$ cat src/rtl/mul_div_unit.sv
// Multi-cycle signed multiply/divide unit: radix-4 Booth multiply and
// non-restoring divide, double-width result on Chigh/Clow, start/done handshake.
module mul_div_unit #(
  parameter int unsigned WIDTH = 32
) (
  input  logic             clock,
  input  logic             clear_n,
  input  logic             start,
  input  logic             op,
  input  logic [WIDTH-1:0] A,
  input  logic [WIDTH-1:0] B,
  output logic [WIDTH-1:0] Chigh,
  output logic [WIDTH-1:0] Clow,
  output logic             busy,
  output logic             done,
  output logic             div_by_zero
);

  localparam int unsigned W  = WIDTH;
  localparam int unsigned AW = WIDTH + 2;
  localparam int unsigned CW = $clog2(WIDTH + 1);

  typedef enum logic [1:0] {IDLE, RUN, FIX} state_t;

  state_t          state_q, state_d;
  logic            op_q, op_d;
  logic [W-1:0]    a_q, a_d;
  logic            b_neg_q, b_neg_d;
  logic [AW-1:0]   acc_q, acc_d;
  logic [W:0]      lo_q, lo_d;
  logic [AW-1:0]   dvs_q, dvs_d;
  logic [CW-1:0]   cnt_q, cnt_d;
  logic [W-1:0]    chigh_d, clow_d;
  logic            busy_d, done_d, dbz_d;

  logic [W-1:0]    a_abs, b_abs;
  logic [AW-1:0]   m_ext, sel, sum, shl, rnew;
  logic [W-1:0]    r_fix, q_fix, r_out;

  assign a_abs = A[W-1] ? W'(-A) : A;
  assign b_abs = B[W-1] ? W'(-B) : B;
  assign m_ext = {{2{a_q[W-1]}}, a_q};

  // Next-state, datapath and output logic
  always_comb begin
    state_d = state_q;
    op_d    = op_q;
    a_d     = a_q;
    b_neg_d = b_neg_q;
    acc_d   = acc_q;
    lo_d    = lo_q;
    dvs_d   = dvs_q;
    cnt_d   = cnt_q;
    chigh_d = Chigh;
    clow_d  = Clow;
    dbz_d   = div_by_zero;
    done_d  = 1'b0;
    sel     = '0;
    sum     = '0;
    shl     = '0;
    rnew    = '0;
    r_fix   = '0;
    q_fix   = '0;
    r_out   = '0;

    case (state_q)
      IDLE: begin
        if (start) begin
          op_d    = op;
          a_d     = A;
          b_neg_d = B[W-1];
          dbz_d   = 1'b0;
          acc_d   = '0;
          if (op) begin
            cnt_d   = CW'(W);
            lo_d    = {1'b0, a_abs};
            dvs_d   = {2'b00, b_abs};
            state_d = (B == '0) ? FIX : RUN;
          end else begin
            cnt_d   = CW'(W / 2);
            lo_d    = {B, 1'b0};
            dvs_d   = '0;
            state_d = RUN;
          end
        end
      end

      RUN: begin
        cnt_d = cnt_q - CW'(1);
        if (cnt_d == '0) begin
          state_d = FIX;
        end
        if (!op_q) begin
          // Booth digit from {b(2i+1), b(2i), b(2i-1)}
          case (lo_q[2:0])
            3'b001, 3'b010: sel = m_ext;
            3'b011:         sel = m_ext << 1;
            3'b100:         sel = AW'(-(m_ext << 1));
            3'b101, 3'b110: sel = AW'(-m_ext);
            default:        sel = '0;
          endcase
          sum   = acc_q + sel;
          acc_d = {{2{sum[AW-1]}}, sum[AW-1:2]};
          lo_d  = {sum[1:0], lo_q[W:2]};
        end else begin
          shl   = {acc_q[AW-2:0], lo_q[W-1]};
          rnew  = acc_q[AW-1] ? (shl + dvs_q) : (shl - dvs_q);
          acc_d = rnew;
          lo_d  = {1'b0, lo_q[W-2:0], ~rnew[AW-1]};
        end
      end

      FIX: begin
        state_d = IDLE;
        done_d  = 1'b1;
        if (!op_q) begin
          chigh_d = acc_q[W-1:0];
          clow_d  = lo_q[W:1];
        end else if (dvs_q == '0) begin
          chigh_d = a_q;
          clow_d  = '1;
          dbz_d   = 1'b1;
        end else begin
          // Restore a negative remainder, then apply operand signs
          r_fix   = acc_q[AW-1] ? W'(acc_q + dvs_q) : acc_q[W-1:0];
          q_fix   = (a_q[W-1] ^ b_neg_q) ? W'(-lo_q[W-1:0]) : lo_q[W-1:0];
          r_out   = a_q[W-1] ? W'(-r_fix) : r_fix;
          chigh_d = r_out;
          clow_d  = q_fix;
        end
      end

      default: state_d = IDLE;
    endcase

    busy_d = (state_d != IDLE);
  end

  always_ff @(posedge clock or negedge clear_n) begin
    if (!clear_n) begin
      state_q     <= IDLE;
      op_q        <= 1'b0;
      a_q         <= '0;
      b_neg_q     <= 1'b0;
      acc_q       <= '0;
      lo_q        <= '0;
      dvs_q       <= '0;
      cnt_q       <= '0;
      Chigh       <= '0;
      Clow        <= '0;
      busy        <= 1'b0;
      done        <= 1'b0;
      div_by_zero <= 1'b0;
    end else begin
      state_q     <= state_d;
      op_q        <= op_d;
      a_q         <= a_d;
      b_neg_q     <= b_neg_d;
      acc_q       <= acc_d;
      lo_q        <= lo_d;
      dvs_q       <= dvs_d;
      cnt_q       <= cnt_d;
      Chigh       <= chigh_d;
      Clow        <= clow_d;
      busy        <= busy_d;
      done        <= done_d;
      div_by_zero <= dbz_d;
    end
  end

endmodule

$ cat config.mk
export PLATFORM = asap7
export DESIGN_NAME = mul_div_unit
export DESIGN_NICKNAME = d
export VERILOG_FILES = /design/src/rtl/mul_div_unit.sv
export SDC_FILE = /design/constraint.sdc
export NUM_CORES = 1
export LEC_CHECK = 0
export ABC_AREA = 0
export ABC_CLOCK_PERIOD_IN_PS = 940
export BUFFER_PORTS_ARGS = -buffer_cell BUFx2_ASAP7_75t_R
export CELL_PAD_IN_SITES_DETAIL_PLACEMENT = 0
export CELL_PAD_IN_SITES_GLOBAL_PLACEMENT = 1
export CORE_UTILIZATION = 51
export CORNER = TC
export DETAILED_ROUTE_END_ITERATION = 6
export PLACE_DENSITY_LB_ADDON = 0.25
export SYNTH_ARGS = -nofsm -noshare
export SYNTH_HDL_FRONTEND = slang
export SYNTH_SLANG_ARGS = --single-unit
$ cat constraint.sdc
# times in ps, capacitances in fF
create_clock -name clock -period 940 [get_ports clock]
set_clock_uncertainty 10 [all_clocks]
set_input_delay 141 -clock clock [delete_from_list [all_inputs] [get_ports clock]]
set_output_delay 141 -clock clock [all_outputs]
set_load 1 [all_outputs]
==> Implementation_results.wiki, run 1 <==
{| class="wikitable"
! Metric !! Value
|-
| Run status || finished, final reports clean
|-
| Number of global-route vias before repair || 28160
|-
| Main flop type after synthesis || DFFASRHQNx1_ASAP7_75t_R
|-
| Worst flop-to-flop path startpoint || dvs_q[0]
|-
| Average vias per placed instance || 9.106
|-
| Full die area || 881.3 um^2
|-
| Leading cell types by count after synthesis || XNOR2x2_ASAP7_75t_R, BUFx2_ASAP7_75t_R, AND2x2_ASAP7_75t_R
|-
| Count of antenna diodes in the layout || 0
|-
| First-pass DRT Iterations || 5
|-
| Area share of the leading cell type in the synthesized netlist || 20.17%
|-
| Routed length per placed instance || 3.327 um
|-
| Achievable clock frequency || 1304 MHz
|-
| R2r setup slk || 173 ps
|-
| Total half-perimeter wirelength after legalization and detailed placement || 9260 um
|-
| Via Count || 32500
|-
| M4 wire len || 1373 um
|-
| Headroom to the max-slew limit || 11.47%
|-
| Multi-input logic area || 283.3 um^2
|-
| Cell area after synthesis || 391.0 um^2
|-
| Width of the die || 29.69 um
|-
| Minimum period implied by the final worst setup slack || 767.1 ps
|-
| Maximum VDD drop || 0.003273 V
|-
| Startpoint kind of the worst setup timing path || flip-flop
|-
| Root Buffer Master || BUFx8_ASAP7_75t_R
|-
| Hold-critical path depth || 1
|-
| Global-route usage over all layers || 15.46%
|-
| Final setup vio count || 0
|-
| Post-Synthesis Mean Instance Area || 0.1229 um^2
|-
| Weighted congestion reported at the end of routability-driven placement || 0.6487
|-
| Critical path data required time || 1007 ps
|-
| Htree depth || 1
|-
| Hold bufs inserted after CTS || 0
|-
| Count of different cell masters after synthesis || 43
|-
| Pin count of the biggest net entering global routing || 66
|-
| Largest area contributor in the synthesized netlist || DFFASRHQNx1_ASAP7_75t_R
|-
| Total length of routed wires || 11870 um
|-
| Hold Path End || Clow[19]
|-
| Synth Register Bits || 208
|-
| Area contributors post-synth || DFFASRHQNx1_ASAP7_75t_R, XNOR2x2_ASAP7_75t_R, AND2x2_ASAP7_75t_R
|-
| Number of placement rows || 102
|-
| Final Total Pwr || 0.002897 W
|-
| Input/output buffers || 134
|-
| Number of gates given a new drive strength after cts || 0
|-
| Area Overhead vs Synth || 3.942%
|-
| Number of max-cap violations || 0
|-
| Crit-path max FO || 15
|-
| Worst reg2reg path depth || 17
|-
| Total length of routed M3 wires || 6132 um
|-
| Final max-slew violation count || 0
|-
| Kind of critical path || flip-flop to flip-flop
|-
| Wire length of the first global-routing pass || 17110 um
|-
| Sequential area share after synthesis || 20.17%
|-
| Number of standard cells after synthesis || 3180
|-
| Fill cells || 4085
|-
| Clock tree from TritonCTS || done
|-
| Total placed instance area || 400.6 um^2
|-
| Worst setup EP type || flip-flop
|-
| Final global-route overflow total || 0
|-
| Crit path cell chain || NOR2x1 > FAx1 > INVx1 > FAx1 > XOR2x2 > AND2x2 > XNOR2x2 > OR3x1 > OR4x1 > AOI211x1 > AND4x1 > AND5x1 > AND2x2 > AO31x2 > XNOR2x2 > OA211x2 > AO21x1
|-
| Initial detailed-routing violation count || 978
|-
| Final Hold Violating Endpoints || 0
|-
| Post-CTS setup buffer count || 0
|-
| Clock-pin slew reported for the worst setup and hold paths after clock tree synthesis || 16 ps
|-
| Summed area of non-filler cells in the final layout || 406.4 um^2
|-
| Post-route clock period utilization || 81.61%
|-
| Clock Latency Late Sink || 93 ps
|-
| Slowest library cell on the worst path || DFFASRHQNx1_ASAP7_75t_R
|-
| Library cell with the highest instance count after synthesis || XNOR2x2_ASAP7_75t_R
|-
| Unrepaired setup endpoints after global routing || no
|-
| Count of antenna-violating nets left after detailed routing || 0
|-
| Total power per unit cell area || 7128 nW/um^2
|-
| Area of the core || 761.4 um^2
|-
| Leakage power of the design || 329.0 nW
|-
| Setup tns final || 0 ps
|-
| Number of sinks driven by the clock tree || 208
|-
| Num ports || 135
|-
| Register cell area after layout || 78.85 um^2
|-
| Total clock buffers created by CTS || 15
|-
| Layout cell share with drive strength beyond 1 || 39.36%
|-
| Slew at the pin closest to its max-slew limit || 283.3 ps
|-
| Die Y || 29.69 um
|-
| Routed length on M2 || 3870 um
|-
| Async set-or-reset flop fraction in the synthesized netlist || 100.0%
|-
| CP Launch Point || dvs_q[0]
|-
| Classification of the worst-slack hold path || flip-flop to flip-flop
|-
| Largest buffer count on any clock path || 3
|-
| WP data arrival || 834 ps
|-
| Initial Utilization || 51.35%
|-
| Hold_sp || Clow[19]
|-
| DRC || 0
|-
| End of the worst register-to-register path || Chigh[31]
|-
| Largest stage delay on the critical path || 113 ps
|-
| Count of warnings emitted by yosys || 1
|-
| Number of nets in the final layout || 3376
|}
registers in the layout, summed over array words and instances, names as in the netlist:
signal and count:
lo_q 33, cnt_q 6, Clow 32, div_by_zero 1, b_neg_q 1, Chigh 32, acc_q 34, busy 1
dvs_q 32, a_q 32, done 1, op_q 1, state_q 2
worst max-delay path by stage:
stage               slack, ps   endpoint  depth (start not counted)
floorplan                 246  Chigh[31]                         19
global route              149  Chigh[31]                         17
CTS                       178  Chigh[31]                         17
detailed placement        189  Chigh[22]                         17
global placement          192  Chigh[31]                         17
finish                    173  Chigh[31]                         17
logic make-up after synthesis:
group,synth area share [%]
DFF,20.17
and+or+nand+nor,26.43
xor gates and xnor gates,15.02
buffers and inverters,7.354
other,0.01119
AOI/OAI and AO/OA,28.69
adders and majority gates,2.323
layout make-up:
cell class,count,area share [%]
tie,208,2.239
sequential,208,19.40
inverter,229,2.479
tap,256,1.837
clock buffer,22,1.324
clock inverter,4,0.1005
multi-input combinational,2486,69.72
timing repair buffer,156,2.895
cells in the final DEF, fill, tap and decap left out, types with 16 or more instances in the layout:
cell                       n
AND2x2_ASAP7_75t_R       246
AND3x1_ASAP7_75t_R       145
AND4x1_ASAP7_75t_R        92
AND5x1_ASAP7_75t_R        27
AO21x1_ASAP7_75t_R       235
AO221x1_ASAP7_75t_R       62
AO31x2_ASAP7_75t_R        18
AO32x1_ASAP7_75t_R        57
AOI211x1_ASAP7_75t_R      20
AOI21x1_ASAP7_75t_R       81
AOI22x1_ASAP7_75t_R       16
BUFx2_ASAP7_75t_R        136
BUFx3_ASAP7_75t_R         22
DFFASRHQNx1_ASAP7_75t_R  208
INVx1_ASAP7_75t_R        225
MAJx2_ASAP7_75t_R         63
NAND2x1_ASAP7_75t_R      162
NAND3x1_ASAP7_75t_R       22
NOR2x1_ASAP7_75t_R        75
OA211x2_ASAP7_75t_R      103
OA21x2_ASAP7_75t_R       173
OA22x2_ASAP7_75t_R        20
OAI21x1_ASAP7_75t_R       71
OAI22x1_ASAP7_75t_R       20
OR2x2_ASAP7_75t_R         85
OR3x1_ASAP7_75t_R        161
OR4x1_ASAP7_75t_R         68
OR5x1_ASAP7_75t_R         17
TIEHIx1_ASAP7_75t_R      208
XNOR2x2_ASAP7_75t_R      298
XOR2x2_ASAP7_75t_R        67
metal layers:
layer / part of all wire [%] / track usage (%) / vias up
M1: - / - / 11440
M2: 33 / 32.26 / 18320
M3: 52 / 34.02 / 2451
M4: 12 / 4.568 / 268
M5: 3.9 / 3.691 / 8
M6: 0.0084 / 0.006971 / 8
M7: 0.29 / 0.4072 / -
worst max-delay path, delay by kind of cell (launching register included):
family          cells  cell delay [ps]
fa+ha+maj           2               73
xor+xnor            3              104
buf+inv             1               21
simple gates        7              311
flops               1              113
compound gates      4              116
where the power goes:
group	switching [W]	internal [W]	total (W)	leakage [nW]
Clock	0.000108	0.000121	0.000229	8.73
Combinational	0.00104	0.00120	0.00224	287
Sequential	0.000158	0.000271	0.000429	33.2
through the flow:
step	cells	setup slack, ps	hold WS [ps]	utilization [%]
6_report	3569	172.9	45.97	53.37
5_1_grt	3569	149.1	47.86	53.37
4_1_cts	3569	178.4	46.48	53.37
3_5_place_dp	3543	189.0	46.87	52.61
3_3_place_gp	3543	192.2	46.70	52.61
2_1_floorplan	3387	246.1	44.75	-
(Power assumes the default switching activity.)
==> run 2: changes to the inputs <==
--- a/config.mk
+++ b/config.mk
@@ -6,11 +6,11 @@
 export NUM_CORES = 1
 export LEC_CHECK = 0
 export ABC_AREA = 0
-export ABC_CLOCK_PERIOD_IN_PS = 940
+export ABC_CLOCK_PERIOD_IN_PS = 700
 export BUFFER_PORTS_ARGS = -buffer_cell BUFx2_ASAP7_75t_R
 export CELL_PAD_IN_SITES_DETAIL_PLACEMENT = 0
 export CELL_PAD_IN_SITES_GLOBAL_PLACEMENT = 1
-export CORE_UTILIZATION = 51
+export CORE_UTILIZATION = 46
 export CORNER = TC
 export DETAILED_ROUTE_END_ITERATION = 6
 export PLACE_DENSITY_LB_ADDON = 0.25
==> constraint.sdc (replaced) <==
# times in ps, capacitances in fF
create_clock -name clock -period 700 [get_ports clock]
set_clock_uncertainty 10 [all_clocks]
set_input_delay 105 -clock clock [delete_from_list [all_inputs] [get_ports clock]]
set_output_delay 105 -clock clock [all_outputs]
set_load 1 [all_outputs]
==> Implementation_results.wiki, run 2 (synthesis gave the netlist of run 1 again) <==
{| class="wikitable"
! Metric !! Value
|-
| Run status || finished, final reports clean
|-
| Wire length of the first global-routing pass || 17770 um
|-
| Count of antenna-violating nets left after detailed routing || 0
|-
| Final standard cell utilization of the core || 49.37%
|-
| Critical path data required time || 767 ps
|-
| Crit path cell chain || INVx1 > FAx1 > INVx1 > FAx1 > XOR2x2 > AND2x2 > XNOR2x2 > OR3x1 > OR4x1 > AOI211x1 > AND4x1 > AND5x2 > AND2x2 > AO31x2 > XNOR2x2 > OA211x2 > AO21x1
|-
| Worst setup EP type || flip-flop
|-
| WP data arrival || 751 ps
|-
| Classification of the worst-slack hold path || input pin to async pin
|-
| Largest buffer count on any clock path || 3
|-
| Initial Utilization || 46.49%
|-
| Critical path buffer and inverter count || 2
|-
| Die Y || 31.15 um
|-
| Num ports || 135
|-
| Area of the core || 840.9 um^2
|-
| Headroom to the max-slew limit || 3.781%
|-
| Leading cell type in the layout, fill and taps excluded || XNOR2x2_ASAP7_75t_R
|-
| Slowest library cell on the worst path || DFFASRHQNx1_ASAP7_75t_R
|-
| CP Launch Point || dvs_q[1]
|-
| Startpoint kind of the worst setup timing path || flip-flop
|-
| Number of max-cap violations || 0
|-
| Total clock buffers created by CTS || 15
|-
| Number of sinks driven by the clock tree || 208
|-
| Final Hold Violating Endpoints || 0
|-
| Via Count || 33420
|-
| Area Overhead vs Synth || 6.183%
|-
| Initial detailed-routing violation count || 878
|-
| Max FFs per register || 34
|-
| Leakage power of the design || 344.3 nW
|-
| Registers with the most flip-flops || acc_q x34, lo_q x33
|-
| Input/output buffers || 134
|-
| Global-route usage over all layers || 14.85%
|-
| Clock tree from TritonCTS || done
|-
| Root Buffer Master || BUFx8_ASAP7_75t_R
|-
| Total length of routed wires || 12450 um
|-
| Number of nets in the final layout || 3462
|-
| Layout cell share with drive strength beyond 1 || 40.89%
|-
| Crit-path max FO || 7
|-
| Minimum period implied by the final worst setup slack || 683.7 ps
|-
| Register with the most flip-flops || acc_q
|-
| DRC || 0
|-
| Total length of routed M3 wires || 6445 um
|-
| Full die area || 970.5 um^2
|-
| Width of the die || 31.15 um
|-
| Number of global-route vias before repair || 28590
|-
| R2r setup slk || 16 ps
|-
| Total half-perimeter wirelength after legalization and detailed placement || 9831 um
|-
| First-pass DRT Iterations || 4
|-
| Final setup vio count || 0
|-
| Post-CTS setup buffer count || 0
|-
| Achievable clock frequency || 1463 MHz
|-
| Count of antenna diodes in the layout || 0
|-
| Fill cells || 4458
|-
| Htree depth || 1
|-
| Worst path top cell family by delay || simple AND/OR/NAND/NOR gates
|-
| Worst flop-to-flop path startpoint || dvs_q[1]
|-
| Final max-slew violation count || 0
|-
| Total power per unit cell area || 9560 nW/um^2
|-
| Average vias per placed instance || 9.118
|-
| Kind of critical path || flip-flop to flip-flop
|-
| Pin count of the biggest net entering global routing || 126
|-
| Routed length on M2 || 4146 um
|-
| Slew at the pin closest to its max-slew limit || 307.9 ps
|-
| Largest stage delay on the critical path || 62 ps
|-
| Routed length per placed instance || 3.396 um
|-
| Unrepaired setup endpoints after global routing || no
|-
| Capture point of the critical path || Chigh[31]
|-
| Clock-pin slew reported for the worst setup and hold paths after clock tree synthesis || 16 ps
|-
| M4 wire len || 1424 um
|-
| Maximum VDD drop || 0.004436 V
|-
| Worst reg2reg path depth || 17
|-
| Final global-route overflow total || 0
|-
| Post-route clock period utilization || 97.68%
|-
| Worst Hold Slack || 19.41 ps
|-
| Setup tns final || 0 ps
|-
| Highest-count cells in the layout ignoring fill and taps || XNOR2x2_ASAP7_75t_R, AND2x2_ASAP7_75t_R, AO21x1_ASAP7_75t_R, INVx1_ASAP7_75t_R
|-
| Clock Latency Late Sink || 91 ps
|-
| Number of placement rows || 107
|-
| Weighted congestion reported at the end of routability-driven placement || 0.6403
|-
| Critical Path Stages || 17
|-
| End of the worst register-to-register path || Chigh[31]
|}
run 2: changes by cell type in the layout (fill, tap and decap cells not counted), sizes merged:
cell and delta:
BUF +83, INV +1
run 2: through the flow:
step | area [um^2] | worst slack (ps) | power (W) | std cells
after CTS | 414.5 | 5.870 | 0.003932 | 3664
after global placement | 408.9 | 18.79 | 0.003613 | 3639
final | 415.1 | 16.26 | 0.003969 | 3665
after global routing | 415.1 | 1.118 | 0.004073 | 3665
after floorplan | 400.0 | 6.108 | 0.003219 | 3387
after detailed placement | 408.9 | 17.56 | 0.003628 | 3639
run 2: area by class of cell:
| class | count | area (um^2) | area share, % |
|---|---|---|---|
| tie cells | 208 | 9.098 | 2.192 |
| well taps | 268 | 7.815 | 1.882 |
| repair buffers | 242 | 20.27 | 4.882 |
| clock inverters | 5 | 0.4957 | 0.1194 |
| clock buffers | 19 | 5.030 | 1.212 |
| multi-input cells | 2486 | 283.5 | 68.29 |
| flip-flops and latches | 208 | 78.85 | 18.99 |
| inverters | 229 | 10.07 | 2.427 |
run 2: worst min-delay path by stage:
stage	startpoint	end	slack (ps)	cells after the start
after floorplan	Chigh[1]	Chigh[1]	45	1
after global placement	Clow[22]	Clow[22]	47	1
after detailed placement	Clow[7]	Clow[7]	47	1
after CTS	clear_n	dvs_q[12]	17	2
after global routing	clear_n	dvs_q[24]	17	2
final	clear_n	dvs_q[24]	19	2
run 2: repair_timing:
action	in CTS	in global routing
hold buffers	1	0
hold endpoints to repair	3	0
gates resized for setup	0	1
setup endpoints to repair	0	6
run 2: power by group:
group	internal (W)	leakage [nW]	switching [W]	total (W)
logic	0.00165	303	0.00152	0.00317
clock network	0.000155	8.39	0.000147	0.000301
registers	0.000364	33.2	0.000130	0.000493
total	0.00217	344	0.00180	0.00397
run 2: layer usage:
layer | track usage [%] | up-vias | share of wire, %
M3 | 32.74 | 2477 | 52
M4 | 4.188 | 259 | 11
M6 | 0 | 2 | 0.0080
M2 | 31.82 | 19060 | 33
M7 | 0 | - | 0
M1 | - | 11620 | -
M5 | 3.003 | 4 | 3.4
run 2: worst register-to-register path, stage by stage (launching register included):
cell                     delay (ps)
DFFASRHQNx1_ASAP7_75t_R          62
INVx1_ASAP7_75t_R                25
FAx1_ASAP7_75t_R                 32
INVx1_ASAP7_75t_R                21
FAx1_ASAP7_75t_R                 29
XOR2x2_ASAP7_75t_R               42
AND2x2_ASAP7_75t_R               20
XNOR2x2_ASAP7_75t_R              36
OR3x1_ASAP7_75t_R                38
OR4x1_ASAP7_75t_R                53
AOI211x1_ASAP7_75t_R             37
AND4x1_ASAP7_75t_R               53
AND5x2_ASAP7_75t_R               59
AND2x2_ASAP7_75t_R               39
AO31x2_ASAP7_75t_R               27
XNOR2x2_ASAP7_75t_R              35
OA211x2_ASAP7_75t_R              30
AO21x1_ASAP7_75t_R               23
==> run 3: changes to the inputs <==
--- a/config.mk
+++ b/config.mk
@@ -7,12 +7,12 @@
 export LEC_CHECK = 0
 export ABC_AREA = 0
 export ABC_CLOCK_PERIOD_IN_PS = 700
-export BUFFER_PORTS_ARGS = -buffer_cell BUFx2_ASAP7_75t_R
 export CELL_PAD_IN_SITES_DETAIL_PLACEMENT = 0
 export CELL_PAD_IN_SITES_GLOBAL_PLACEMENT = 1
-export CORE_UTILIZATION = 46
+export CORE_UTILIZATION = 47
 export CORNER = TC
 export DETAILED_ROUTE_END_ITERATION = 6
+export DONT_BUFFER_PORTS = 1
 export PLACE_DENSITY_LB_ADDON = 0.25
 export SYNTH_ARGS = -nofsm -noshare
 export SYNTH_HDL_FRONTEND = slang
==> Implementation_results.wiki, run 3 (synthesis gave the netlist of run 1 again) <==
{| class="wikitable"
! Metric !! Value
|-
| Classification of the worst-slack hold path || input pin to async pin
|-
| Crit-path max FO || 7
|-
| Final setup vio count || 0
|-
| Net Sw Frac || 44.79%
|-
| WP data arrival || 750 ps
|-
| Setup tns final || 0 ps
|-
| Number of max-cap violations || 0
|-
| Number of nets in the final layout || 3326
|-
| Multi-input logic area || 283.5 um^2
|-
| Leading cell type in the layout, fill and taps excluded || XNOR2x2_ASAP7_75t_R
|-
| Full die area || 951.2 um^2
|-
| Layout cell share with drive strength beyond 1 || 38.42%
|-
| Setup slack at placement || 6.539 ps
|-
| Worst Hold Slack || 8.331 ps
|-
| Slowest library cell on the worst path || AND5x2_ASAP7_75t_R
|-
| Critical path data required time || 769 ps
|-
| Highest-count cells in the layout ignoring fill and taps || XNOR2x2_ASAP7_75t_R, AND2x2_ASAP7_75t_R, AO21x1_ASAP7_75t_R, INVx1_ASAP7_75t_R
|-
| Leakage power of the design || 331.1 nW
|-
| Run status || finished, final reports clean
|-
| Pin count of the biggest net entering global routing || 126
|-
| Kind of critical path || flip-flop to flip-flop
|-
| Startpoint kind of the worst setup timing path || flip-flop
|-
| Area Overhead vs Synth || 3.770%
|-
| Number of cells in the design after placement || 3500
|-
| Initial Utilization || 47.46%
|-
| Worst flop-to-flop path startpoint || dvs_q[1]
|-
| Clock group share of total power || 7.9%
|-
| Total clock buffers created by CTS || 15
|-
| Headroom to the max-slew limit || 0.8788%
|-
| Final Hold Violating Endpoints || 0
|-
| Average vias per placed instance || 9.190
|-
| Count of antenna-violating nets left after detailed routing || 0
|-
| Cell Int Power || 0.002185 W
|-
| Htree depth || 1
|-
| Number of sinks driven by the clock tree || 208
|-
| Final global-route overflow total || 0
|-
| Worst reg2reg path depth || 17
|-
| Post-route clock period utilization || 97.36%
|-
| DRC || 0
|-
| Unrepaired setup endpoints after global routing || no
|-
| Register with the most flip-flops || acc_q
|-
| Area of the core || 823.7 um^2
|-
| Final critical-path setup slack || 18.47 ps
|-
| R2r setup slk || 18 ps
|-
| Register cell area after layout || 78.85 um^2
|-
| Crit path cell chain || INVx1 > FAx1 > INVx1 > FAx1 > MAJx2 > OA211x2 > AO21x1 > OA221x2 > OR4x1 > AOI211x1 > AND4x1 > AND5x2 > AND2x2 > AO31x2 > XNOR2x2 > OA211x2 > AO21x1
|-
| Largest stage delay on the critical path || 62 ps
|-
| Reg power frac || 12.2%
|-
| Final max-slew violation count || 0
|-
| Number of placement rows || 106
|-
| Clock Latency Late Sink || 89 ps
|-
| Die Y || 30.84 um
|-
| Registers with the most flip-flops || acc_q x34, lo_q x33
|-
| Clock-pin slew reported for the worst setup and hold paths after clock tree synthesis || 16 ps
|-
| Total power per unit cell area || 9758 nW/um^2
|-
| First-pass DRT Iterations || 5
|-
| Wire length of the first global-routing pass || 17530 um
|-
| Total length of routed wires || 12330 um
|-
| End of the worst register-to-register path || Chigh[31]
|-
| Num ports || 135
|-
| Fin cells || 3527
|-
| Routed length per placed instance || 3.496 um
|-
| Count of antenna diodes in the layout || 0
|-
| Fill cells || 4350
|-
| Maximum VDD drop || 0.004368 V
|-
| Global-route usage over all layers || 14.89%
|-
| Net switching power || 0.001773 W
|-
| Clock tree from TritonCTS || done
|-
| Achievable clock frequency || 1467 MHz
|-
| Max FFs per register || 34
|-
| Initial detailed-routing violation count || 928
|-
| Largest buffer count on any clock path || 3
|-
| Worst setup EP type || flip-flop
|-
| Total half-perimeter wirelength after legalization and detailed placement || 9686 um
|-
| Root Buffer Master || BUFx8_ASAP7_75t_R
|-
| Via Count || 32410
|-
| Width of the die || 30.84 um
|-
| Part of the power in combinational logic || 79.8%
|-
| Minimum period implied by the final worst setup slack || 681.5 ps
|-
| Slew at the pin closest to its max-slew limit || 317.2 ps
|-
| Number of global-route vias before repair || 27800
|-
| Weighted congestion reported at the end of routability-driven placement || 0.6322
|-
| Input/output buffers || 0
|}
==> run 3: critical path: cells and delay by family (launching register included) <==
| kind | cells | cell delay (ps) |
|---|---|---|
| AOI/OAI and AO/OA | 7 | 210 |
| and+or+nand+nor | 4 | 200 |
| adders and majority gates | 3 | 104 |
| DFF | 1 | 61 |
| buffers and inverters | 2 | 46 |
| xor gates and xnor gates | 1 | 36 |
==> run 3: worst max path at each step <==
stage	start	endpoint	depth (start not counted)
6_report	dvs_q[1]	Chigh[31]	17
5_1_grt	dvs_q[1]	Chigh[31]	17
4_1_cts	dvs_q[1]	Chigh[31]	17
3_5_place_dp	dvs_q[1]	Chigh[31]	17
3_3_place_gp	dvs_q[1]	Chigh[22]	17
2_1_floorplan	dvs_q[0]	Chigh[31]	19
==> run 3: timing repair <==
| item | 4_1_cts | 5_1_grt |
|---|---|---|
| hold buffers | 2 | 0 |
| resized for setup | 1 | 0 |
| hold endpoints to repair | 29 | 0 |
| pin swaps | 0 | 1 |
| endpoints found under the setup margin | 2 | 1 |
| setup buffers | 0 | 1 |
==> run 3: power groups by stage <==
stage | combinational (W) | sequential, W | clock [W]
global placement | 0.00311 | 0.000489 | 0
global route | 0.00326 | 0.000489 | 0.000326
floorplan | 0.00279 | 0.000434 | 0
detailed placement | 0.00312 | 0.000489 | 0
finish | 0.00316 | 0.000485 | 0.000314
CTS | 0.00314 | 0.000484 | 0.000315
==> run 3: area by class of cell <==
cell class	count	share of cell area (%)
Timing Repair Buffer	106	2.580
Tap cell	266	1.912
Clock inverter	1	0.03594
Multi-Input combinational cell	2486	69.88
Inverter	229	2.483
Sequential cell	208	19.44
Tie cell	208	2.243
Clock buffer	23	1.430
==> run 3: per-layer routing <==
metal / up-vias / wire length (um) / global-route usage, %
M3: 2320 / 6305 / 32.37
M7: - / 0 / 0
M5: 0 / 521 / 3.828
M2: 18510 / 4162 / 31.69
M4: 238 / 1342 / 4.196
M1: 11340 / - / -
M6: 0 / 0 / 0
==> run 3: metrics by stage <==
stage / area [um^2] / power [W] / utilization, %
2_1_floorplan: 400.0 / 0.003219 / -
5_1_grt: 405.7 / 0.004072 / 49.25
3_5_place_dp: 399.3 / 0.003610 / 48.48
3_3_place_gp: 399.3 / 0.003599 / 48.48
6_report: 405.7 / 0.003959 / 49.25
4_1_cts: 405.6 / 0.003934 / 49.24
